===== config.mk =====
export PLATFORM = ihp-sg13g2
export DESIGN_NAME = sar_sequencer
export DESIGN_NICKNAME = d
export VERILOG_FILES = /design/src/rtl/sar_pkg.sv /design/src/rtl/sar_cnt.sv /design/src/rtl/sar_sequencer.sv
export SDC_FILE = /design/constraint.sdc
export NUM_CORES = 1
export LEC_CHECK = 0
export ABC_AREA = 1
export BUFFER_PORTS_ARGS = -buffer_cell sg13g2_buf_1
export CORE_ASPECT_RATIO = 2
export CORE_MARGIN = 24
export CORE_UTILIZATION = 50
export DETAILED_ROUTE_END_ITERATION = 10
export GPL_TIMING_DRIVEN = 0
export PLACE_DENSITY = 0.76
export SLEW_MARGIN = 5
export SYNTH_ARGS = -nofsm -noshare
export SYNTH_HDL_FRONTEND = slang
export SYNTH_SLANG_ARGS = --single-unit

===== constraint.sdc =====
create_clock -name clk -period 1.4 [get_ports clk]
set_clock_uncertainty 0.1 [all_clocks]
set_input_delay 0.07 -clock clk [delete_from_list [all_inputs] [get_ports clk]]
set_output_delay 0.07 -clock clk [all_outputs]
set_load 0.05 [all_outputs]

===== src/rtl/sar_pkg.sv =====
// Shared types and constants for the SAR conversion sequencer.
package sar_pkg;

    localparam int unsigned SAR_NBITS_DEF = 8;
    localparam int unsigned SAMPLE_W      = 8;
    localparam int unsigned SETTLE_W      = 6;
    localparam int unsigned CNT_W         = 8;

    typedef enum logic [1:0] {
        IDLE   = 2'd0,
        SAMPLE = 2'd1,
        TRIAL  = 2'd2,
        DONE   = 2'd3
    } sar_state_t;

    // Phase length of N cycles (0 meaning 1) becomes a down-counter preload of N-1.
    function automatic logic [CNT_W-1:0] cyc_to_load(input logic [CNT_W-1:0] cyc);
        return (cyc == '0) ? '0 : cyc - CNT_W'(1);
    endfunction

endpackage


===== src/rtl/sar_cnt.sv =====
// Loadable down-counter with zero flag; times both the sample and settle phases.
module sar_cnt
    import sar_pkg::*;
#(
    parameter int unsigned W = CNT_W
) (
    input  logic         clk,
    input  logic         rst,
    input  logic         i_load,
    input  logic [W-1:0] i_load_val,
    output logic         o_zero_c
);

    logic [W-1:0] r_cnt;

    always_ff @(posedge clk) begin
        if (rst) begin
            r_cnt <= '0;
        end else if (i_load) begin
            r_cnt <= i_load_val;
        end else if (r_cnt != '0) begin
            r_cnt <= r_cnt - W'(1);
        end
    end

    assign o_zero_c = (r_cnt == '0);

endmodule


===== src/rtl/sar_sequencer.sv =====
// Successive-approximation ADC sequencer: sample, NBITS binary-search trials, done pulse.
// Define SAR_CONT_EN to add the cont input for back-to-back continuous conversions.
module sar_sequencer
    import sar_pkg::*;
#(
    parameter int unsigned NBITS = SAR_NBITS_DEF
) (
    input  logic                clk,
    input  logic                rst,
    input  logic                start,
    input  logic [SAMPLE_W-1:0] sample_cyc,
    input  logic [SETTLE_W-1:0] settle_cyc,
    input  logic                comp_in,
`ifdef SAR_CONT_EN
    input  logic                cont,
`endif
    output logic                sample_en,
    output logic [NBITS-1:0]    dac_code,
    output logic                busy,
    output logic                done,
    output logic [NBITS-1:0]    result
);

    localparam int unsigned IDX_W = (NBITS > 1) ? $clog2(NBITS) : 1;

    sar_state_t          r_state;
    logic [IDX_W-1:0]    r_idx;
    logic [SETTLE_W-1:0] r_settle;

    logic                w_cont;
    logic                w_restart;
    logic                w_cnt_load;
    logic [CNT_W-1:0]    w_cnt_val;
    logic                w_cnt_zero;
    logic [NBITS-1:0]    w_bit;
    logic [NBITS-1:0]    w_kept;
    logic [NBITS-1:0]    w_next_bit;

`ifdef SAR_CONT_EN
    assign w_cont = cont;
`else
    assign w_cont = 1'b0;
`endif

    // Comparator high means the trial level overshoots the held input: drop that bit.
    assign w_bit      = NBITS'(1) << r_idx;
    assign w_kept     = comp_in ? (dac_code & ~w_bit) : dac_code;
    assign w_next_bit = NBITS'(1) << (r_idx - IDX_W'(1));
    assign w_restart  = ((r_state == IDLE) && start) || ((r_state == DONE) && w_cont);

    // The sample length is loaded straight into the counter on accept, so it acts as the latched copy.
    always_comb begin
        w_cnt_load = 1'b0;
        w_cnt_val  = cyc_to_load(sample_cyc);
        if (w_restart) begin
            w_cnt_load = 1'b1;
        end else if (w_cnt_zero &&
                     ((r_state == SAMPLE) || ((r_state == TRIAL) && (r_idx != '0)))) begin
            w_cnt_load = 1'b1;
            w_cnt_val  = cyc_to_load(CNT_W'(r_settle));
        end
    end

    sar_cnt #(
        .W (CNT_W)
    ) u_cnt (
        .clk        (clk),
        .rst        (rst),
        .i_load     (w_cnt_load),
        .i_load_val (w_cnt_val),
        .o_zero_c   (w_cnt_zero)
    );

    always_ff @(posedge clk) begin
        if (rst) begin
            r_state   <= IDLE;
            r_idx     <= '0;
            r_settle  <= '0;
            sample_en <= 1'b0;
            dac_code  <= '0;
            busy      <= 1'b0;
            done      <= 1'b0;
            result    <= '0;
        end else begin
            done <= 1'b0;
            case (r_state)
                IDLE: begin
                    if (start) begin
                        r_settle  <= settle_cyc;
                        r_state   <= SAMPLE;
                        sample_en <= 1'b1;
                        busy      <= 1'b1;
                        dac_code  <= '0;
                    end
                end
                SAMPLE: begin
                    if (w_cnt_zero) begin
                        r_state   <= TRIAL;
                        sample_en <= 1'b0;
                        r_idx     <= IDX_W'(NBITS - 1);
                        dac_code  <= {1'b1, {(NBITS-1){1'b0}}};
                    end
                end
                TRIAL: begin
                    if (w_cnt_zero) begin
                        if (r_idx == '0) begin
                            r_state  <= DONE;
                            done     <= 1'b1;
                            result   <= w_kept;
                            dac_code <= w_kept;
                        end else begin
                            r_idx    <= r_idx - IDX_W'(1);
                            dac_code <= w_kept | w_next_bit;
                        end
                    end
                end
                DONE: begin
                    if (w_cont) begin
                        r_settle  <= settle_cyc;
                        r_state   <= SAMPLE;
                        sample_en <= 1'b1;
                        dac_code  <= '0;
                    end else begin
                        r_state <= IDLE;
                        busy    <= 1'b0;
                    end
                end
                default: r_state <= IDLE;
            endcase
        end
    end

endmodule


==> results.json, run 1 <==
{
  "yosys_warnings": 1,
  "crit_path_start": "u_cnt.r_cnt[0]$_SDFFE_PP0P_",
  "via_per_inst": 5.44,
  "place_inst": 362,
  "critPathKind": "flop to flop",
  "finalCritPeriodShare_pct": 106,
  "hold_violations": 0,
  "num_io_pins": 37,
  "status": "complete, but fails checks",
  "h-tree-depth": 3,
  "netlist_area_mm2": 0.00389,
  "fin_setup_tns_ns": -0.626,
  "rsz0062_at_grt": "true",
  "wl_metal3_um": 2820,
  "vdd_drop_max_mv": 16.3,
  "metal2Wirelength_um": 5550,
  "fin_util_pct": 70.6,
  "wl_per_cell_um": 22.4,
  "dieArea_mm2": 0.0191,
  "die_w_um": 110,
  "hpwl_um": 6770,
  "io_buffers": 35,
  "drt-pass1-iter-count": 4,
  "seq_area_mm2": 0.00187,
  "p_per_area_mw_per_mm2": 785,
  "fin_cells": 414,
  "maxSlewViolCount": 0,
  "clockRootBuffer": "buf_4",
  "crit_top_cell": "buf_4",
  "setup_ws_ns": -0.0796,
  "arrival_ns": 1.46,
  "hold_path_class": "input port to flop",
  "violations": "setup timing",
  "whs_path_depth": 5,
  "wl_metal4_um": 891,
  "multi_input_area_mm2": 0.00183,
  "cts_tree": "done",
  "drive_gt1_share_pct": 16.7,
  "required_ns": 1.38,
  "core-area_mm2": 0.00755,
  "cts_buffers": 9,
  "worstMarginPinSlew_ns": 0.292,
  "drt_iter0_markers": 113,
  "ys_ff_latch": 38,
  "cp-end-kind": "flop",
  "nFillCells": 377,
  "syn_avg_cell_area_um2": 13.9,
  "cpMaxStageDelayCell": "dfrbpq_2",
  "grt_pass1_vias": 2207,
  "synth_seq_area_share_pct": 47.8,
  "syn_inst": 281,
  "ys_types": 24,
  "die_y_um": 173,
  "worst-r2r-cell-count": 11,
  "drv_cap": 0,
  "cts.sinks": 38,
  "clockBufferDepth": 2,
  "tapCellCount": 0,
  "clk_pin_slew_ns": 0.04,
  "drc": 0,
  "grt_pass1_wl_um": 14300,
  "cellLeakagePower_nw": 169,
  "max_freq_mhz": 676,
  "slowest_delay_ns": 0.19,
  "grt-ovfl-total": 0,
  "wl_um": 9260,
  "num_vias": 2251,
  "drtAntennaViolNets": 0,
  "nets": 432,
  "hp-start": "sample_cyc[4]",
  "crit_fanout": 4,
  "gp_congestion": 0.482,
  "p_total_mw": 4.18,
  "layout_commonest_cell": "buf_1",
  "timing.rr.start": "u_cnt.r_cnt[0]$_SDFFE_PP0P_",
  "drv_fanout": 0,
  "setup_viol": 17,
  "relSlewSlack_pct": 88.4,
  "dpl_worst_slack_ns": -0.660,
  "crit_path_cell_trace": "nor2_2 > nand4_1 > buf_2 > buf_4 > nor3_2 > nand3_1 > buf_4 > nand2_2 > buf_8 > o21ai_1 > nor3_1",
  "fp-row-count": 32,
  "min_period_ns": 1.48,
  "grtUsageTotal_pct": 6.98,
  "diodes": 0,
  "final_cell_mix": "buf_1 (65), o21ai_1 (41), inv_1 (40)",
  "antenna_found_initial": 0,
  "start_util_pct": 51.6,
  "grt_max_degree": 9,
  "areaGrowthSynthToFinish_pct": 36.8,
  "cp-start-kind": "flop",
  "clk_latency_ns": 0.22
}
cell families after synthesis:
kind of cell | after synthesis | share of synthesized area (%)
and+or+nand+nor | 104 | 22.2
buffers and inverters | 51 | 7.97
AOI/OAI and AO/OA | 78 | 18.4
other | 1 | 0.186
xor gates and xnor gates | 9 | 3.36
DFF | 38 | 47.8
where the power goes:
part           switching [mW]  total [mW]  internal (mW)
Combinational           0.998        1.76          0.758
Sequential              0.121        1.94           1.82
Clock                   0.245       0.484          0.240
Total                    1.36        4.18           2.82
final timing paths:
kind	end	slack [ns]
setup / recovery	u_cnt.r_cnt[1]$_SDFFE_PP0P_	-0.08
hold / removal	u_cnt.r_cnt[4]$_SDFFE_PP0P_	0.03
setup reg to reg	u_cnt.r_cnt[1]$_SDFFE_PP0P_	-0.08
hold reg to reg	result[3]$_SDFFE_PP0P_	0.19
routing by layer:
metal / part of all wire [%] / up-vias / global-route usage [%]
Metal1: - / 1189 / -
Metal3: 30 / 107 / 7.71
Metal2: 60 / 955 / 21.1
Metal5: 0 / - / 0
Metal4: 9.6 / 0 / 0.781
cell type report:
type,instances,area share (%)
tie,38,5.18
timing repair buffer,85,16.1
inverter,43,4.70
multi-input combinational,191,34.4
clock inverter,2,0.204
clock buffer,9,2.45
sequential,38,35.1
buffer,8,1.87
Yosys cell counts (all sizes together):
master / instances / area (um2)
inv: 43 / 234
o21ai: 41 / 372
dfrbpq: 38 / 1860
a21oi: 32 / 290
nand2: 32 / 240
nor2: 28 / 207
nor3: 15 / 136
nand3: 10 / 90.7
buf: 8 / 76.2
nand2b: 7 / 63.5
nor2b: 7 / 63.5
xnor2: 7 / 102
a22oi: 4 / 43.4
nand4: 2 / 21.8
xor2: 2 / 29.0
a21o: 1 / 12.7
and2: 1 / 9.07
nand3b: 1 / 12.7
nor4: 1 / 21.8
tiehi: 1 / 7.26
state kept, by name, summed over array words and instances, names as in the netlist:
register	cells
dac_code	8
result	8
u_cnt.r_cnt	8
r_settle	6
r_idx	3
r_state	2
busy	1
done	1
sample_en	1
worst max-delay path: cells and delay by family, from the launching register on:
kind | cells | cell delay [ns]
AO/OA/AOI/OAI | 1 | 0.12
buffers and inverters | 4 | 0.38
AND/OR/NAND/NOR | 6 | 0.54
flip-flops | 1 | 0.19
stage by stage:
stage	hold slack, ns	instance area (um2)
2_1_floorplan	0.111	4180
4_1_cts	0.0228	5250
6_report	0.0300	5330
3_3_place_gp	0.175	4430
3_5_place_dp	0.109	4500
5_1_grt	0.0418	5330
repair_timing:
action                                 CTS  global route
setup endpoints to repair               31            33
setup buffers                           36             5
hold buffers                             7             0
endpoints found under the hold margin    7             0
gates resized for setup                 43            16
pin swaps                               15            11
No activity file was read; power rests on OpenSTA's default activity.
==> inputs of run 2 (changes only) <==
--- a/config.mk
+++ b/config.mk
@@ -9,11 +9,9 @@
 export BUFFER_PORTS_ARGS = -buffer_cell sg13g2_buf_1
 export CORE_ASPECT_RATIO = 2
 export CORE_MARGIN = 24
-export CORE_UTILIZATION = 50
+export CORE_UTILIZATION = 30
 export DETAILED_ROUTE_END_ITERATION = 10
 export GPL_TIMING_DRIVEN = 0
-export PLACE_DENSITY = 0.76
-export SLEW_MARGIN = 5
 export SYNTH_ARGS = -nofsm -noshare
 export SYNTH_HDL_FRONTEND = slang
 export SYNTH_SLANG_ARGS = --single-unit
==> run 2 against run 1 <==
Net effect:
- clock power rose by 59%
- highest routed layer unchanged
- hold slack got worse by 0.012 ns
- largest cell class unchanged
- combinational power fell by 7%
- maximum frequency rose by 4.8%
- worst setup slack improved by 0.068 ns
- sequential share of layout area fell by 0.24 points
- the flow still finishes with violations (setup timing)
- die area rose by 41%
- final cell count fell by 0.24%
- non-clock buffer count fell by 1
==> results.json, run 2 (synthesized netlist as in run 1, its figures left out) <==
{
  "setup_ws_ns": -0.0117,
  "drive_gt1_share_pct": 15.5,
  "hpwl_um": 7240,
  "p_switching_mw": 1.38,
  "status": "complete, but fails checks",
  "rsz0062_at_grt": "true",
  "clock_power_share_pct": 17.7,
  "antenna_found_initial": 0,
  "wl_per_cell_um": 22.9,
  "hold_path_class": "input port to flop",
  "cts.sinks": 38,
  "wl_um": 9440,
  "drc": 0,
  "drtAntennaViolNets": 0,
  "nFillCells": 789,
  "worstMarginPinSlew_ns": 0.251,
  "core-area_mm2": 0.0124,
  "fp-row-count": 41,
  "die_w_um": 129,
  "dpl_worst_slack_ns": -0.625,
  "relSlewSlack_pct": 90.0,
  "fin_util_pct": 43.3,
  "vdd_drop_max_mv": 9.01,
  "grt_pass1_vias": 2135,
  "grt_use_metal2_pct": 13.9,
  "place_inst": 362,
  "clockBufferDepth": 2,
  "required_ns": 1.35,
  "diodes": 0,
  "top_regs": "dac_code x8, result x8, u_cnt.r_cnt x8",
  "drt_iter0_markers": 160,
  "maxSlewViolCount": 0,
  "nets": 431,
  "via_per_inst": 5.41,
  "clockRootBuffer": "buf_8",
  "p_sw_share_pct": 31.7,
  "h-tree-depth": 3,
  "grt-ovfl-total": 0,
  "grt_pass1_wl_um": 14100,
  "violations": "setup timing",
  "cts_tree": "done",
  "io_buffers": 35,
  "critPathKind": "flop to flop",
  "max_freq_mhz": 708,
  "drt-pass1-iter-count": 4,
  "clk_pin_slew_ns": 0.03,
  "start_util_pct": 31.3,
  "seqPwrFrac_pct": 44.8,
  "fin_cells": 413,
  "grtUsagemetal3_pct": 5.93,
  "layout_commonest_cell": "buf_1",
  "hold_violations": 0,
  "setup_viol": 2,
  "grtUsageTotal_pct": 4.87,
  "dieArea_mm2": 0.0269,
  "worst-r2r-cell-count": 10,
  "internal_power_mw": 2.98,
  "final_cell_mix": "buf_1 (70), o21ai_1 (41), tiehi (38)",
  "min_period_ns": 1.41,
  "p_per_area_mw_per_mm2": 811,
  "finalCritPeriodShare_pct": 101,
  "crit_fanout": 8,
  "tapCellCount": 0,
  "whs_path_depth": 3,
  "grt_max_degree": 9,
  "cp-start-kind": "flop",
  "num_io_pins": 37,
  "busiest_layer": "Metal2",
  "num_vias": 2233,
  "drv_cap": 0,
  "comb_power_share_pct": 37.5,
  "areaGrowthSynthToFinish_pct": 38.1,
  "use_metal4_pct": 0.451,
  "gp_congestion": 0.476,
  "cellLeakagePower_nw": 467,
  "drv_fanout": 0,
  "worst_hold_slack_ns": 0.0182,
  "clk_latency_ns": 0.17,
  "cts_buffers": 9,
  "fin_setup_tns_ns": -0.0150,
  "arrival_ns": 1.36,
  "cp-end-kind": "flop",
  "die_y_um": 209
}
==> run 2: metrics by stage <==
step | power, mW | cell area, um2
floorplan | 2.82 | 4180
global placement | 3.10 | 4430
detailed placement | 3.15 | 4500
CTS | 4.20 | 5150
global route | 4.58 | 5380
finish | 4.36 | 5380
==> run 2: power by group through the flow <==
stage | Combinational [mW] | Sequential, mW | Clock (mW)
after floorplan | 0.775 | 2.05 | 0
after global placement | 1.16 | 1.94 | 0
after detailed placement | 1.20 | 1.95 | 0
after CTS | 1.47 | 1.95 | 0.787
after global routing | 1.78 | 1.97 | 0.821
final | 1.64 | 1.95 | 0.771
==> run 2: per-layer routing <==
metal,wire (um),share of wire (%)
Metal4,516,5.5
Metal2,5740,61
Metal5,0,0
Metal3,3180,34
==> run 2: path summary, 6_finish.rpt <==
| path | start | to | slack [ns] |
|---|---|---|---|
| min | settle_cyc[4] | r_settle[4]$_SDFFE_PP0P_ | 0.02 |
| max reg2reg | u_cnt.r_cnt[1]$_SDFFE_PP0P_ | result[5]$_SDFFE_PP0P_ | -0.01 |
| max | u_cnt.r_cnt[1]$_SDFFE_PP0P_ | result[5]$_SDFFE_PP0P_ | -0.01 |
| min reg2reg | result[5]$_SDFFE_PP0P_ | result[5]$_SDFFE_PP0P_ | 0.19 |
==> run 2: what timing repair did <==
item,in CTS,in global routing
endpoints found under the setup margin,31,31
pin swaps,14,18
hold buffers,6,0
gates resized for setup,34,26
hold endpoints to repair,6,0
setup buffers,23,14
==> run 2: worst max-delay path: stages, from the launching register on <==
cell      delay, ns
dfrbpq_2       0.18
nor2_2         0.07
nand4_1        0.12
buf_2          0.12
nor4_2         0.18
nand3_1        0.13
buf_4          0.12
buf_8          0.08
buf_16         0.07
o21ai_1        0.08
a21oi_1        0.05
==> run 2: area by class of cell <==
type	instances	area [um2]	area share, %
buffer	8	99.8	1.86
clock buffer	9	212	3.95
clock inverter	2	10.9	0.202
inverter	43	274	5.09
multi-input combinational	191	1800	33.5
sequential	38	1870	34.9
tie	38	276	5.13
timing repair buffer	84	827	15.4
